$ cat config.mk
export PLATFORM = asap7
export DESIGN_NAME = soc_status_reg
export DESIGN_NICKNAME = d
export VERILOG_FILES = /design/src/rtl/soc_status_pkg.sv /design/src/rtl/status_wdog.sv /design/src/rtl/soc_status_reg.sv
export SDC_FILE = /design/constraint.sdc
export NUM_CORES = 1
export LEC_CHECK = 0
export BUFFER_PORTS_ARGS = -buffer_cell BUFx2_ASAP7_75t_R
export CORE_MARGIN = 0.75
export CORE_UTILIZATION = 30
export CORNER = WC
export DETAILED_ROUTE_END_ITERATION = 8
export SYNTH_ARGS = -nofsm -noshare
export SYNTH_HDL_FRONTEND = slang
export SYNTH_HIERARCHICAL = 1
export SYNTH_MINIMUM_KEEP_SIZE = 0
export SYNTH_SLANG_ARGS = --single-unit
$ cat constraint.sdc
# times in ps, capacitances in fF
create_clock -name clk -period 911 [get_ports clk]
set_clock_uncertainty 20 [all_clocks]
set_input_delay 182.2 -clock clk [delete_from_list [all_inputs] [get_ports clk]]
set_output_delay 182.2 -clock clk [all_outputs]
set_load 5 [all_outputs]
$ cat src/rtl/soc_status_pkg.sv
// Shared definitions for the EOC status block: FSM encoding, register
// offsets (relative to BASE_OFFSET) and CTRL bit positions.
package soc_status_pkg;

  typedef enum logic [1:0] {
    ST_IDLE = 2'd0,
    ST_RUN  = 2'd1,
    ST_DONE = 2'd2
  } status_state_e;

  localparam logic [11:0] OFF_EOC        = 12'h000;
  localparam logic [11:0] OFF_CYCLE_LO   = 12'h004;
  localparam logic [11:0] OFF_CYCLE_HI   = 12'h008;
  localparam logic [11:0] OFF_WDOG_LIMIT = 12'h00C;
  localparam logic [11:0] OFF_CTRL       = 12'h010;

  localparam int unsigned CTRL_START_BIT = 0;
  localparam int unsigned CTRL_CLEAR_BIT = 1;

endpackage

$ cat src/rtl/status_wdog.sv
// Run watchdog: 32-bit up-counter that advances while run_i is high and
// flags expiry when the next count would reach limit_i.
// Ports:
//   clk, reset   - system clock, async active-high reset
//   run_i        - FSM is in RUN
//   clear_i      - zero the counter (START or CLEAR)
//   limit_i      - watchdog limit, 0 disables
//   expire_o     - high during the last RUN cycle before the limit
module status_wdog (
  input  logic        clk,
  input  logic        reset,
  input  logic        run_i,
  input  logic        clear_i,
  input  logic [31:0] limit_i,
  output logic        expire_o
);

  logic [31:0] wdog_q;
  logic [31:0] wdog_d;
  logic [31:0] wdog_inc;

  assign wdog_inc = wdog_q + 32'd1;

  always_comb begin
    wdog_d = wdog_q;
    if (clear_i) begin
      wdog_d = '0;
    end else if (run_i) begin
      wdog_d = wdog_inc;
    end
  end

  always_ff @(posedge clk or posedge reset) begin
    if (reset) begin
      wdog_q <= '0;
    end else begin
      wdog_q <= wdog_d;
    end
  end

  // Comparing wdog+1 lets DONE be entered on the edge that completes
  // exactly limit_i RUN cycles. The pulse lasts one cycle because the FSM
  // leaves RUN on that edge. A limit already passed only matches after wrap.
  assign expire_o = run_i && (limit_i != 32'd0) && (wdog_inc == limit_i);

endmodule

$ cat src/rtl/soc_status_reg.sv
// APB end-of-computation status block: sticky done flag + 31-bit code,
// 64-bit run-cycle counter with read-coherent high half, and a watchdog
// that forces TIMEOUT_CODE if software never reports completion.
// Ports:
//   clk, reset             - system clock, async active-high reset
//   PSEL..PWDATA           - APB slave inputs (zero wait states)
//   PRDATA, PREADY, PSLVERR - APB slave outputs
//   eoc_o, eoc_code_o      - registered done flag and latched code
//   run_o                  - FSM currently in RUN
//
// state   | meaning
// --------+----------------------------------------------
// ST_IDLE | waiting for START; code writable
// ST_RUN  | counting cycles, watchdog armed
// ST_DONE | result latched; EOC writes ignored until CLEAR
module soc_status_reg
  import soc_status_pkg::*;
#(
  parameter logic [11:0] BASE_OFFSET  = 12'h0A0,
  parameter logic [30:0] TIMEOUT_CODE = 31'h7FFF_FFFF
) (
  input  logic        clk,
  input  logic        reset,
  input  logic        PSEL,
  input  logic        PENABLE,
  input  logic        PWRITE,
  input  logic [11:0] PADDR,
  input  logic [31:0] PWDATA,
  output logic [31:0] PRDATA,
  output logic        PREADY,
  output logic        PSLVERR,
  output logic        eoc_o,
  output logic [30:0] eoc_code_o,
  output logic        run_o
);

  status_state_e state_q, state_d;
  logic          done_q, done_d;
  logic [30:0]   code_q, code_d;
  logic [63:0]   cnt_q, cnt_d;
  logic [31:0]   shadow_q, shadow_d;
  logic [31:0]   limit_q, limit_d;

  logic [11:0] off;
  logic        access, wr, rd;
  logic        sel_eoc, sel_lo, sel_hi, sel_lim, sel_ctrl, hit;
  logic        run;
  logic        wdog_clear;
  logic        expire;

  assign off    = PADDR - BASE_OFFSET;
  assign access = PSEL & PENABLE;
  assign wr     = access & PWRITE;
  assign rd     = access & ~PWRITE;

  assign sel_eoc  = (off == OFF_EOC);
  assign sel_lo   = (off == OFF_CYCLE_LO);
  assign sel_hi   = (off == OFF_CYCLE_HI);
  assign sel_lim  = (off == OFF_WDOG_LIMIT);
  assign sel_ctrl = (off == OFF_CTRL);
  assign hit      = sel_eoc | sel_lo | sel_hi | sel_lim | sel_ctrl;

  assign run = (state_q == ST_RUN);

  status_wdog u_wdog (
    .clk      (clk),
    .reset    (reset),
    .run_i    (run),
    .clear_i  (wdog_clear),
    .limit_i  (limit_q),
    .expire_o (expire)
  );

  always_comb begin
    state_d    = state_q;
    done_d     = done_q;
    code_d     = code_q;
    cnt_d      = run ? (cnt_q + 64'd1) : cnt_q;
    shadow_d   = shadow_q;
    limit_d    = limit_q;
    wdog_clear = 1'b0;

    // Snapshot the high half with the low-half read so a 64-bit value
    // read as LO then HI is coherent.
    if (rd && sel_lo) begin
      shadow_d = cnt_q[63:32];
    end

    if (wr && sel_lim) begin
      limit_d = PWDATA;
    end

    unique case (state_q)
      ST_IDLE: begin
        if (wr && sel_eoc && !PWDATA[31]) begin
          code_d = PWDATA[30:0];
        end
        if (wr && sel_ctrl && PWDATA[CTRL_START_BIT]) begin
          state_d    = ST_RUN;
          cnt_d      = '0;
          wdog_clear = 1'b1;
        end
      end
      ST_RUN: begin
        // Software done beats a coincident expiry; a code-only write
        // does not.
        if (wr && sel_eoc && PWDATA[31]) begin
          state_d = ST_DONE;
          done_d  = 1'b1;
          code_d  = PWDATA[30:0];
        end else if (expire) begin
          state_d = ST_DONE;
          done_d  = 1'b1;
          code_d  = TIMEOUT_CODE;
        end else if (wr && sel_eoc) begin
          code_d = PWDATA[30:0];
        end
      end
      ST_DONE: begin
      end
      default: begin
        state_d = ST_IDLE;
      end
    endcase

    if (wr && sel_ctrl && PWDATA[CTRL_CLEAR_BIT]) begin
      state_d    = ST_IDLE;
      done_d     = 1'b0;
      code_d     = '0;
      cnt_d      = '0;
      shadow_d   = '0;
      wdog_clear = 1'b1;
    end
  end

  always_ff @(posedge clk or posedge reset) begin
    if (reset) begin
      state_q  <= ST_IDLE;
      done_q   <= 1'b0;
      code_q   <= '0;
      cnt_q    <= '0;
      shadow_q <= '0;
      limit_q  <= '0;
    end else begin
      state_q  <= state_d;
      done_q   <= done_d;
      code_q   <= code_d;
      cnt_q    <= cnt_d;
      shadow_q <= shadow_d;
      limit_q  <= limit_d;
    end
  end

  always_comb begin
    PRDATA = '0;
    if (rd) begin
      if (sel_eoc)  PRDATA = {done_q, code_q};
      if (sel_lo)   PRDATA = cnt_q[31:0];
      if (sel_hi)   PRDATA = shadow_q;
      if (sel_lim)  PRDATA = limit_q;
      if (sel_ctrl) PRDATA = {30'b0, 1'b0, run};
    end
  end

  assign PREADY     = 1'b1;
  assign PSLVERR    = access & ~hit;
  assign eoc_o      = done_q;
  assign eoc_code_o = code_q;
  assign run_o      = run;

endmodule
### Yosys cells after proc, flatten, opt, wreduce, memory -nomap -nowiden

Cells that the tools add are included.

| storage, ports and cells | value |
|---|---|
| register bits after elaboration | 194 |
| input bits | 49 |
| output and inout port bits | 67 |
| word-level logic and storage cells | 86 |

| operators by class | value |
|---|---|
| add/sub/neg operators | 3 |
| equal/unequal tests | 12 |
| mux-type cells | 32 |
| bitwise operators | 10 |
| reduce and logical (&&, ||, !) cells | 22 |

Operators with widths:

| cell | number |
|---|---|
| $mux 32 | 10 |
| $mux 64 | 4 |
| $mux 31 | 5 |
| $add 64x1->64 const B | 1 |
| $pmux 31 s2 | 1 |
| $add 32x1->32 const B | 1 |
| $eq 32x32->1 | 1 |
| $reduce_bool 32->1 | 1 |
| $eq 12x4->1 const B | 2 |
| $eq 12x3->1 const B | 1 |
| $eq 12x5->1 const B | 1 |
| $logic_not 12->1 | 1 |
| $sub 12x8->12 const B | 1 |
| $logic_and 1x1->1 | 10 |
| $mux 2 | 4 |
| $mux 1 | 7 |
| $ne 3x3->1 const B | 2 |
| $pmux 2 s3 | 1 |
| $reduce_and 3->1 | 2 |
| $reduce_bool 2->1 | 3 |
| $reduce_bool 3->1 | 2 |
| $ne 5x1->1 const B | 1 |
| $and 1x1->1 | 4 |
| $ne 4x1->1 const B | 1 |
| 8 further kinds | 12 |

### Depth between registers and ports, before layout

Gate-level depths: netlist (run 1).

| depth | value |
|---|---|
| depth in word-level cells | 8 |
| depth in mapped cells | 14 |
| gate-level depth less buffers | 12 |

### Modules after synthesis

Netlist (run 1), hierarchy kept.

Modules (own cells, without submodules):

| module | instances | cells each | area each (um^2) | sequential area each (um^2) |
|---|---|---|---|---|
| soc_status_reg | 1 | 1017 | 143.467 | 61.411 |
| status_wdog | 1 | 304 | 41.232 | 12.131 |

### Least setup slack after synthesis (run 1)

OpenSTA, ideal clock, no wires.

| timing | value |
|---|---|
| path kind | flip-flop to flip-flop |
| start point | register u_wdog.wdog_q[0] |
| end point | register code_q[10] (netlist: eoc_code_o[10]) |
| library setup time | 41.1 ps |
| arrival | 771.2 ps |
| required time | 849.9 ps |
| path slack | 78.8 ps |
| cell stages (with the launch flop) | 13 |
| buffers on the path | 2 |
| period minus slack after synthesis | 832.2 ps |
| cell sequence | DFFASRHQNx1 OR4x1 OR4x2 OR3x1 OR5x1 XNOR2x2 AND5x1 AND4x2 AOI22x1 OR3x1 BUFx2 BUFx2 OAI22x1 |

| between the ends | value |
|---|---|
| cells in the longest elaborated chain, start to end | 7 |
| elaborated cells between the ends (all ways) | 9 |
| those cells by class | add/sub (1); eq/ne (2); mux (4); reduce/logical (2) |

Ends and longest elaborated chain:

| what | RTL line | text |
|---|---|---|
| start, declared | status_wdog.sv:18 | `logic [31:0] wdog_q;` |
| start signal, assigned | status_wdog.sv:37 | `wdog_q <= wdog_d;` |
| $add 32x1->32 (*) | status_wdog.sv:22 | `assign wdog_inc = wdog_q + 32'd1;` |
| $eq 32x32->1 (*) | status_wdog.sv:44 | `assign expire_o = run_i && (limit_i != 32'd0) && (wdog_inc == limit_i);` |
| $logic_and 1x1->1 (*) | status_wdog.sv:44 |  |
| via expire | soc_status_reg.sv:49 | `logic expire;` |
| $mux 31 | soc_status_reg.sv:111 | `end else if (expire) begin` |
| $mux 31 | soc_status_reg.sv:107 | `if (wr && sel_eoc && PWDATA[31]) begin` |
| $pmux 31 s2 | soc_status_reg.sv:93 | `unique case (state_q)` |
| $mux 31 | soc_status_reg.sv:126 | `if (wr && sel_ctrl && PWDATA[CTRL_CLEAR_BIT]) begin` |
| end signal, assigned | soc_status_reg.sv:147 | `code_q <= code_d;` |
| end, declared | soc_status_reg.sv:39 | `logic [30:0] code_q, code_d;` |

Mark *: on every way through the listed nets, which the timed path passes. The rest lies on a longest branch.
A chain may end at the register's enable or synchronous reset.

### Worst setup path after layout (run 1)

| timing | value |
|---|---|
| start point | register u_wdog.wdog_q[9] |
| end point | register code_q[27] (netlist: eoc_code_o[27]) |

Same word-level chain as after synthesis.

==> results by group, run 1 <==
Outcome
  – Status: finished, final reports clean

Global routing
  – GR Overflow Total: 0
  – Vias in the first global route: roughly 12000
  – Largest net degree at the start of global routing: just under 80
  – First-pass GRT wire length: ~7000 um
  – Total track usage: 0.08151

Clock network
  – Total CTS buffers: 17
  – CTS tree: built
  – Post-CTS Setup Bufs: 0
  – Clock Path Buffers: 2
  – Clock-pin slew on the worst setup and hold paths: ~21 ps
  – Hold buffer count at cts: 0
  – H-tree Lvls: 4
  – CTS root buf: BUFx8
  – Post-cts resize count: 0
  – TritonCTS Sinks: 194
  – Clk Latency, worst-skew pair: 125 ps

Critical path
  – Slowest stage delay, CP: ~120 ps
  – Req. time, crit path: a little under 1000 ps
  – Crit path top cell by count: OR3x1
  – CP arrival: 928 ps
  – Setup CP Type: reg -> reg
  – Critical-path maximum fanout: 31
  – Crit-path cells: OR4x1 -> OR4x2 -> OR3x1 -> OR5x1 -> XNOR2x2 -> AND5x1 -> AND4x2 -> AOI22x1 -> OR3x1 -> BUFx6f -> OAI22x1
  – Critical path endpoint category: register
  – Critical path's slowest cell: DFFASRHQNx1
  – CP Launch Type: register

Power and ir drop
  – Pleak: 2419 nW
  – PD cells: ~1800 nW/um^2
  – Peak supply drop: ~1.6 mV

Floorplan
  – Die X: 26.31 um
  – Initial Util: 0.3033
  – Core box area: a little over 600 sq um
  – Die height: ~26 um
  – Die area: 692.3 sq um
  – I/O pins: 116
  – Row count: 91

Placement
  – Port bufs: between 100 and 150
  – Setup slack at placement: between 50 and 60 ps
  – Final RePlAce weighted congestion: slightly below 0.6
  – Detailed placement HPWL: roughly 3600 um

Timing
  – Unrepaired setup endpoints after global routing: no
  – Tightest Pin Transition: about 240 ps
  – Fin. max-slew vios: 0
  – Max_slew headroom: 0.2550
  – Setup TNS: 0 ps
  – Final Setup Violations: 0
  – Final Critical Period: between 800 and 900 ps
  – Max Clk Rate: around 1200 MHz
  – Final Cycle Share: 0.9528
  – Final WS setup: between 40 and 50 ps
  – Hold Fails Final Rpt: 0

Synthesis
  – Synthesis-stage register bit count: approximately 190
  – Avg Inst Size Synth: between 0.1 and 0.15 sq um
  – Cell Area, Synth: 184.7 sq um
  – Netlist cell types: 38
  – Top FF cell, synth: DFFASRHQNx1
  – Ys async rst share: 1.000
  – Sequential fraction of the synthesis area: 0.3982
  – Post-Syn Instances: around 1300
  – Ys Warns: 33

Drt
  – Residual DRC: 0
  – Routed wire length: 4732 um
  – Via Count: between 10000 and 15000
  – Wirelength per Cell: between 2 and 3 um
  – Antenna-violating nets left: 0
  – DR pass1 iterations: 5
  – Avg Vias per Cell: between 7 and 8
  – First-iteration detailed-routing DRC count: about 400

Layout
  – Synth-to-layout area growth: 12.31%
  – Share of cells above drive strength 1: 0.3482
  – Layout Utilization: 0.3406
  – Most common cell after layout, fill and taps aside: TIEHIx1
  – Most frequent cells in the layout: 195 x TIEHIx1, 194 x DFFASRHQNx1, 142 x BUFx2
  – Final Net Count: 1610
  – # diodes: 0
  – Fillers: roughly 2900

Flow run
  – Max-Cap Viols: 0

Worst hold path
  – Worst hold path class: reg -> reg
## power by group
part	total, W	switching (W)	internal [W]
Sequential	0.000140	0.000000240	0.000140
Clock	0.000194	0.0000854	0.000109
Combinational	0.0000302	0.0000182	0.0000102
Total	0.000365	0.000104	0.000259
## sequential cells by signal (all words and copies together) (netlist names)
| register | count |
|---|---|
| cnt_q | 64 |
| eoc_code_o | 31 |
| eoc_o | 1 |
| limit_q | 32 |
| shadow_q | 32 |
| state_q | 2 |
| u_wdog/wdog_q | 32 |
## stage by stage
step / total power [W] / hold slack [ps] / instances / instance area (sq um)
final: 0.0003649 / 65.29 / 1756 / 207.4
after floorplan: 0.0001671 / 59.96 / 1514 / 193.2
after detailed placement: 0.0001734 / 62.85 / 1724 / 200.6
after global placement: 0.0001734 / 63.75 / 1724 / 200.6
after CTS: 0.0003666 / 64.81 / 1756 / 207.4
after global routing: 0.0003752 / 66.58 / 1756 / 207.4
## logic make-up after synthesis
logic type,count (synthesis),synth area share
DFF,194,0.3982
buffers and inverters,264,0.08660
AOI/OAI and AO/OA,240,0.1576
xor gates and xnor gates,99,0.08604
other,2,0.0004736
and+or+nand+nor,522,0.2711
## cells in the mapped netlist (7+ instances only)
library cell    n  share of area
BUFx3          11         0.0052
OA21x2         42          0.023
NOR2x1         80          0.038
OR3x1          69          0.033
BUFx6f          7         0.0055
DFFASRHQNx1   194           0.40
AO21x1         42          0.020
OR2x2          28          0.013
INVx1         134          0.032
AND3x2         10         0.0055
BUFx2         111          0.044
AND3x1         35          0.017
NAND2x1        89          0.042
OA211x2        54          0.034
XNOR2x2        56          0.049
AND2x2         60          0.028
AND2x4         21          0.017
OA222x2        31          0.029
OR5x1          41          0.026
OAI21x1        31          0.020
OAI22x1        32          0.025
XOR2x2         42          0.036
OR4x1          64          0.035
AND5x1          7         0.0044
## metal layers
| layer | track usage | wire length (um) |
|---|---|---|
| M2 | 0.1832 | 1788 |
| M4 | 0.01930 | 351 |
| M3 | 0.1714 | 2445 |
| M6 | 0 | 0 |
| M5 | 0.02161 | 147 |
| M7 | 0 | 0 |
## cell type report
type | count | area, sq um | area share
flip-flops and latches | 194 | 73.54 | 0.3545
repair buffers | 157 | 12.16 | 0.05862
tie cells | 195 | 8.529 | 0.04112
well taps | 182 | 5.307 | 0.02558
clock inverters | 14 | 1.298 | 0.006255
clock buffers | 18 | 5.511 | 0.02657
multi-input cells | 861 | 95.08 | 0.4583
inverters | 135 | 6.022 | 0.02903
## critical path: cells and delay by family (launching register included)
family / cells / cell delay [ps]
compound gates: 2 / 64
xor+xnor: 1 / 48
buf+inv: 1 / 57
flops: 1 / 115
simple gates: 7 / 507
## worst paths after layout
check / depth (start not counted) / slack (ps) / startpoint / endpoint
min: 1 / 65 / eoc_code_o[0] / eoc_code_o[0]
max reg2reg: 11 / 43 / u_wdog/wdog_q[9] / eoc_code_o[27]
min in group asynchronous: 2 / 89 / reset / limit_q[19]
max: 11 / 43 / u_wdog/wdog_q[9] / eoc_code_o[27]
min reg2reg: 1 / 65 / eoc_code_o[0] / eoc_code_o[0]
max in group asynchronous: 3 / 559 / reset / cnt_q[32]
Power figures use the tool's default switching activity.
==> run 2: changes to the inputs <==
PLACE_DENSITY = 0.45   (was unset)
clock period = 1050 ps   (was 911 ps; I/O delays follow)
==> run 2 against run 1 <==
Non-clock buffer count down 20. First-iteration DRC count down 11%. Sequential power is 13% lower. Utilization down 0.29 points. Final cell count fell by 1.3%. Global-route usage increased by 0.66 points. Critical path depth unchanged. Worst setup slack better by 44 ps. Via count grew 0.45%. Clock power is 10% lower. Sequential share of layout area is 0.30 points higher. Critical path type unchanged. Largest cell class unchanged. Largest power group unchanged.
==> results by group, run 2 (synthesis results as in run 1) <==
Layout
  – Layout Utilization: 0.3377 (-0.002896)
  – Max FFs per register: 64 (unchanged)
  – Fillers: 2983 (+3.9%)
  – Share of cells above drive strength 1: 0.3389 (-0.009240)
  – Most frequent cells in the layout: 195 x TIEHIx1, 194 x DFFASRHQNx1, 131 x INVx1
  – # diodes: 0 (unchanged)
  – Synth-to-layout area growth: 11.36%
  – Biggest register: cnt_q
  – Most common cell after layout, fill and taps aside: TIEHIx1
  – Final Net Count: 1590 (-1.2%)

Drt
  – M4 wire length: 260 um (-26%)
  – Via Count: 13641 (+0.45%)
  – DR pass1 iterations: 4 (-1)
  – Residual DRC: 0 (unchanged)
  – M3 Wirelength: 2559 um (+4.7%)
  – Antenna-violating nets left: 0 (unchanged)
  – Avg Vias per Cell: 7.867 (+1.7%)
  – Routed wire length: 5095 um (+7.7%)
  – Wirelength per Cell: 2.938 um (+9.0%)
  – First-iteration detailed-routing DRC count: 358 (-11%)
  – M2 Routed Length: 2149 um (+20%)

Timing
  – Max Clk Rate: 1038 MHz (-9.9%)
  – Setup TNS: 0 ps (unchanged)
  – Max_slew headroom: 0.2155 (-0.03951)
  – Final Cycle Share: 0.9172 (-0.03555)
  – Fin. max-slew vios: 0 (unchanged)
  – Tightest Pin Transition: 251.1 ps (+12.64 ps)
  – Hold Fails Final Rpt: 0 (unchanged)
  – Final Critical Period: 963.1 ps (+95.11 ps)
  – Final Setup Violations: 0 (unchanged)
  – Unrepaired setup endpoints after global routing: no

Critical path
  – CP Launch Type: register
  – CP arrival: 1020 ps (+92 ps)
  – Critical path endpoint category: register
  – Setup CP Type: reg -> reg
  – Worst reg-to-reg path cell count: 11 (unchanged)
  – Critical-path maximum fanout: 31 (unchanged)
  – R2r setup slk: 87 ps (+44 ps)
  – R2r endpoint: eoc_code_o[21]
  – Req. time, crit path: 1107 ps (+136 ps)
  – FF-to-FF Start: u_wdog/wdog_q[1]
  – CP endpoint: eoc_code_o[21]
  – Worst Setup SP: u_wdog/wdog_q[1]

Clock network
  – Hold buffer count at cts: 0 (unchanged)
  – CTS tree: built
  – Clock Path Buffers: 2 (unchanged)
  – H-tree Lvls: 4 (unchanged)
  – Post-cts resize count: 0 (unchanged)
  – Total CTS buffers: 17 (unchanged)
  – Clk Latency, worst-skew pair: 122 ps (-2 ps)
  – Post-CTS Setup Bufs: 0 (unchanged)
  – Clock-pin slew on the worst setup and hold paths: 21 ps (about the same)
  – TritonCTS Sinks: 194 (unchanged)
  – CTS root buf: BUFx8

Power and ir drop
  – Peak supply drop: 1.334 mV (-17%)
  – Overall power: 0.0003225 W (-12%)
  – Pleak: 2370 nW (-2.0%)
  – PD cells: 1568 nW/um^2 (-11%)

Floorplan
  – I/O pins: 116 (unchanged)
  – Row count: 91 (unchanged)
  – Die area: 692.3 sq um (unchanged)
  – Die height: 26.31 um (unchanged)
  – Die X: 26.31 um (unchanged)
  – Core box area: 609.0 sq um (unchanged)
  – Initial Util: 0.3033 (unchanged)

Placement
  – Final RePlAce weighted congestion: 0.5810 (+0.83%)
  – Port bufs: 114 (unchanged)
  – Detailed placement HPWL: 3859 um (+5.9%)

Global routing
  – Largest net degree at the start of global routing: 65 (-17%)
  – First-pass GRT wire length: 7370 um (+5.3%)
  – Total track usage: 0.08809 (+0.006583)
  – GR Overflow Total: 0 (unchanged)
  – Vias in the first global route: 11776 (-2.6%)

Flow run
  – Max-Cap Viols: 0 (unchanged)

Worst hold path
  – Worst hold path class: reg -> reg

Outcome
  – Status: finished, final reports clean
-- run 2: area by class of cell --
class	count	area (sq um)	area share
timing repair buffer	137	10.28	0.04998
clock buffer	24	6.415	0.03119
tie	195	8.529	0.04147
tap	182	5.307	0.02580
sequential	194	73.54	0.3576
clock inverter	6	0.5395	0.002623
inverter	135	5.992	0.02913
multi-input combinational	861	95.08	0.4623
-- run 2: through the flow --
| stage | setup WS (ps) | instances | cell area (sq um) | hold slack (ps) |
|---|---|---|---|---|
| floorplan | 43.15 | 1514 | 193.1 | 59.96 |
| global placement | 115.0 | 1704 | 198.7 | 63.69 |
| detailed placement | 101.4 | 1704 | 198.7 | 64.17 |
| CTS | 96.48 | 1734 | 205.7 | 64.67 |
| global route | 66.59 | 1734 | 205.7 | 66.77 |
| finish | 86.90 | 1734 | 205.7 | 64.26 |
-- run 2: where the power goes --
part | switching [W] | internal [W]
combinational | 0.0000157 | 0.00000887
sequential | 0.000000215 | 0.000121
clock | 0.0000706 | 0.000104
-- run 2: worst min-delay path by stage --
stage / startpoint / cells after the start / endpoint
after floorplan: eoc_code_o[0] / 1 / eoc_code_o[0]
after global placement: eoc_code_o[0] / 1 / eoc_code_o[0]
after detailed placement: eoc_code_o[0] / 1 / eoc_code_o[0]
after CTS: eoc_code_o[0] / 1 / eoc_code_o[0]
after global routing: eoc_o / 1 / eoc_o
final: eoc_o / 1 / eoc_o
-- run 2: metal layers --
layer,part of all wire,GRT usage,up-vias
M7,0,0,-
M6,0,0,0
M5,0.025,0.01988,0
M4,0.051,0.02030,134
M3,0.50,0.1781,672
M2,0.42,0.2104,8052
M1,-,-,4783
-- run 2: critical path, stage by stage (launching register included) --
cell	delay, ps
DFFASRHQNx1	129
OR4x1	78
OR4x2	103
OR3x1	81
OR5x1	89
XNOR2x2	49
AND5x1	57
AND4x2	69
AND3x1	44
BUFx3	97
NOR2x1	50
OAI22x1	27
==> run 3: changes to the inputs <==
--- a/config.mk
+++ b/config.mk
@@ -7,9 +7,12 @@
 export LEC_CHECK = 0
 export BUFFER_PORTS_ARGS = -buffer_cell BUFx2_ASAP7_75t_R
+export CELL_PAD_IN_SITES_DETAIL_PLACEMENT = 0
+export CELL_PAD_IN_SITES_GLOBAL_PLACEMENT = 1
 export CORE_MARGIN = 0.75
 export CORE_UTILIZATION = 30
 export CORNER = WC
 export DETAILED_ROUTE_END_ITERATION = 8
-export PLACE_DENSITY = 0.45
+export HOLD_SLACK_MARGIN = 12.0
+export PLACE_DENSITY = 0.53
 export SYNTH_ARGS = -nofsm -noshare
 export SYNTH_HDL_FRONTEND = slang
==> constraint.sdc (replaced) <==
# times in ps, capacitances in fF
create_clock -name clk -period 1050 [get_ports clk]
set_clock_uncertainty 20 [all_clocks]
set_input_delay 105 -clock clk [delete_from_list [all_inputs] [get_ports clk]]
set_output_delay 105 -clock clk [all_outputs]
set_load 5 [all_outputs]
==> run 3 against run 2 <==
Total power increased by 0.44%. Flip-flop and latch count stayed put. Register-to-register slack improved by 8 ps. Critical path depth unchanged. Final cell count grew 1.8%. Worst hold slack worse by 37 ps. Global-route usage is 0.12 points higher. Sequential share of layout area fell by 0.43 points. First-iteration DRC count is 0.56% lower. Combinational power grew 6%. Design area is 1.2% higher. Utilization rose by 0.41 points. Largest cell class unchanged.
==> results by group, run 3 (synthesis results as in run 1) <==
Outcome
  – Status: finished, final reports clean

Timing
  – Final Critical Period: 955.3 ps (-7.804 ps)
  – Final Setup Violations: 0 (unchanged)
  – Fin. max-slew vios: 0 (unchanged)
  – Max Clk Rate: 1047 MHz (+0.82%)
  – Unrepaired setup endpoints after global routing: no
  – Min Hold Slack: 27.47 ps (-36.79 ps)
  – Hold Fails Final Rpt: 0 (unchanged)
  – Tightest Pin Transition: 254.8 ps (+3.758 ps)
  – Setup TNS: 0 ps (unchanged)
  – Max_slew headroom: 0.2037 (-0.01175)
  – Final Cycle Share: 0.9098 (-0.007433)

Clock network
  – CTS root buf: BUFx8
  – H-tree Lvls: 4 (unchanged)
  – Post-CTS Setup Bufs: 0 (unchanged)
  – Clock-pin slew on the worst setup and hold paths: 21 ps (about the same)
  – TritonCTS Sinks: 194 (unchanged)
  – Clock Path Buffers: 2 (unchanged)
  – Post-cts resize count: 0 (unchanged)
  – Total CTS buffers: 17 (unchanged)
  – CTS tree: built
  – Clk Latency, worst-skew pair: 120 ps (-2 ps)

Drt
  – Wirelength per Cell: 2.917 um (-0.72%)
  – Avg Vias per Cell: 7.695 (-2.2%)
  – Top sig layer: M5
  – First-iteration detailed-routing DRC count: 356 (-0.56%)
  – Residual DRC: 0 (unchanged)
  – M4 wire length: 277 um (+6.5%)
  – M2 Routed Length: 2208 um (+2.7%)
  – Antenna-violating nets left: 0 (unchanged)
  – M3 Wirelength: 2528 um (-1.2%)
  – DR pass1 iterations: 5 (+1)
  – Routed wire length: 5149 um (+1.1%)
  – Via Count: 13581 (-0.44%)

Floorplan
  – Die height: 26.31 um (unchanged)
  – Die X: 26.31 um (unchanged)
  – Initial Util: 0.3033 (unchanged)
  – Core box area: 609.0 sq um (unchanged)
  – Row count: 91 (unchanged)
  – Die area: 692.3 sq um (unchanged)
  – I/O pins: 116 (unchanged)

Critical path
  – CP endpoint: eoc_code_o[19]
  – R2r setup slk: 95 ps (+8 ps)
  – FF-to-FF Start: u_wdog/wdog_q[1]
  – Worst Setup SP: u_wdog/wdog_q[1]
  – CP Launch Type: register
  – Req. time, crit path: 1106 ps (about the same)
  – Critical path endpoint category: register
  – R2r endpoint: eoc_code_o[19]
  – Setup CP Type: reg -> reg
  – Worst reg-to-reg path cell count: 11 (unchanged)
  – Critical-path maximum fanout: 31 (unchanged)
  – CP arrival: 1011 ps (-9 ps)

Global routing
  – Vias in the first global route: 11955 (+1.5%)
  – First-pass GRT wire length: 7486 um (+1.6%)
  – GR Overflow Total: 0 (unchanged)
  – Total track usage: 0.08926 (+0.001167)
  – Largest net degree at the start of global routing: 65 (unchanged)

Layout
  – Max FFs per register: 64 (unchanged)
  – Non-filler cells, final: 1765 (+1.8%)
  – Layout Utilization: 0.3419 (+0.004141)
  – Synth-to-layout area growth: 12.73%
  – Share of cells above drive strength 1: 0.3519 (+0.01295)
  – # diodes: 0 (unchanged)
  – Final Net Count: 1620 (+1.9%)
  – Most common cell after layout, fill and taps aside: TIEHIx1
  – Fillers: 2968 (-0.50%)
  – Biggest register: cnt_q
  – Design Area, Final: 208.2 sq um (+1.2%)
  – Most frequent cells in the layout: 195 x TIEHIx1, 194 x DFFASRHQNx1, 157 x BUFx2

Placement
  – Cell Area, Placed: 198.6 sq um (about the same)
  – Port bufs: 114 (unchanged)
  – Final RePlAce weighted congestion: 0.5703 (-1.8%)
  – Detailed placement HPWL: 3914 um (+1.4%)
  – Post-Place Cells: 1701 (-0.18%)

Power and ir drop
  – Pleak: 2400 nW (+1.3%)
  – Peak supply drop: 1.389 mV (+4.2%)
  – PD cells: 1556 nW/um^2 (-0.77%)

Worst hold path
  – Worst hold path class: in -> reg
  – HP Start: PWDATA[26]

Flow run
  – Max-Cap Viols: 0 (unchanged)
==> run 3: cell types whose count changed in the layout (fill, tap and decap cells not counted), sizes merged <==
cell	change
BUF	+28
CKINVDC	+1
INV	+2
==> run 3: how the worst min path moves through the flow <==
stage / to / cells after the start / slack, ps
2_1_floorplan: eoc_code_o[0] / 1 / 60
3_3_place_gp: eoc_code_o[0] / 1 / 64
3_5_place_dp: eoc_o / 1 / 64
4_1_cts: eoc_code_o[2] / 4 / 21
5_1_grt: eoc_code_o[26] / 4 / 18
6_report: eoc_code_o[26] / 4 / 27
==> run 3: final cells by class <==
type,instances,area (sq um),area share
Inverter,135,5.992,0.02878
Clock buffer,22,6.138,0.02948
Timing Repair Buffer,167,12.54,0.06022
Clock inverter,9,1.079,0.005182
Multi-Input combinational cell,861,95.08,0.4567
Sequential cell,194,73.54,0.3532
Tie cell,195,8.529,0.04097
Tap cell,182,5.307,0.02549
==> run 3: what timing repair did <==
item	4_1_cts	5_1_grt
endpoints found under the setup margin	0	0
hold buffers	33	0
hold endpoints to repair	81	0
==> run 3: per-stage QoR <==
stage	setup WS, ps	power [W]
after floorplan	148.1	0.0001459
after global placement	116.3	0.0001508
after detailed placement	108.2	0.0001507
after CTS	99.23	0.0003275
after global routing	74.21	0.0003349
final	94.70	0.0003239
==> run 3: power breakdown <==
group	internal, W	switching [W]
Combinational	0.0000101	0.0000160
Sequential	0.000121	0.000000216
Clock	0.000101	0.0000728
==> run 3: metal layers <==
metal	track usage	up-vias
M1	-	4843
M2	0.2158	7944
M3	0.1778	649
M4	0.01925	145
M5	0.02202	0
M6	0	0
M7	0	-
==> run 3: worst max-delay path, cell delays in order (launching register included) <==
cell and delay, ps:
DFFASRHQNx1 129, OR4x1 77, OR4x2 102, OR3x1 81, OR5x1 88, XNOR2x2 48
AND5x1 58, AND4x2 70, AND3x1 45, BUFx3 95, NOR2x1 49, OAI22x1 28
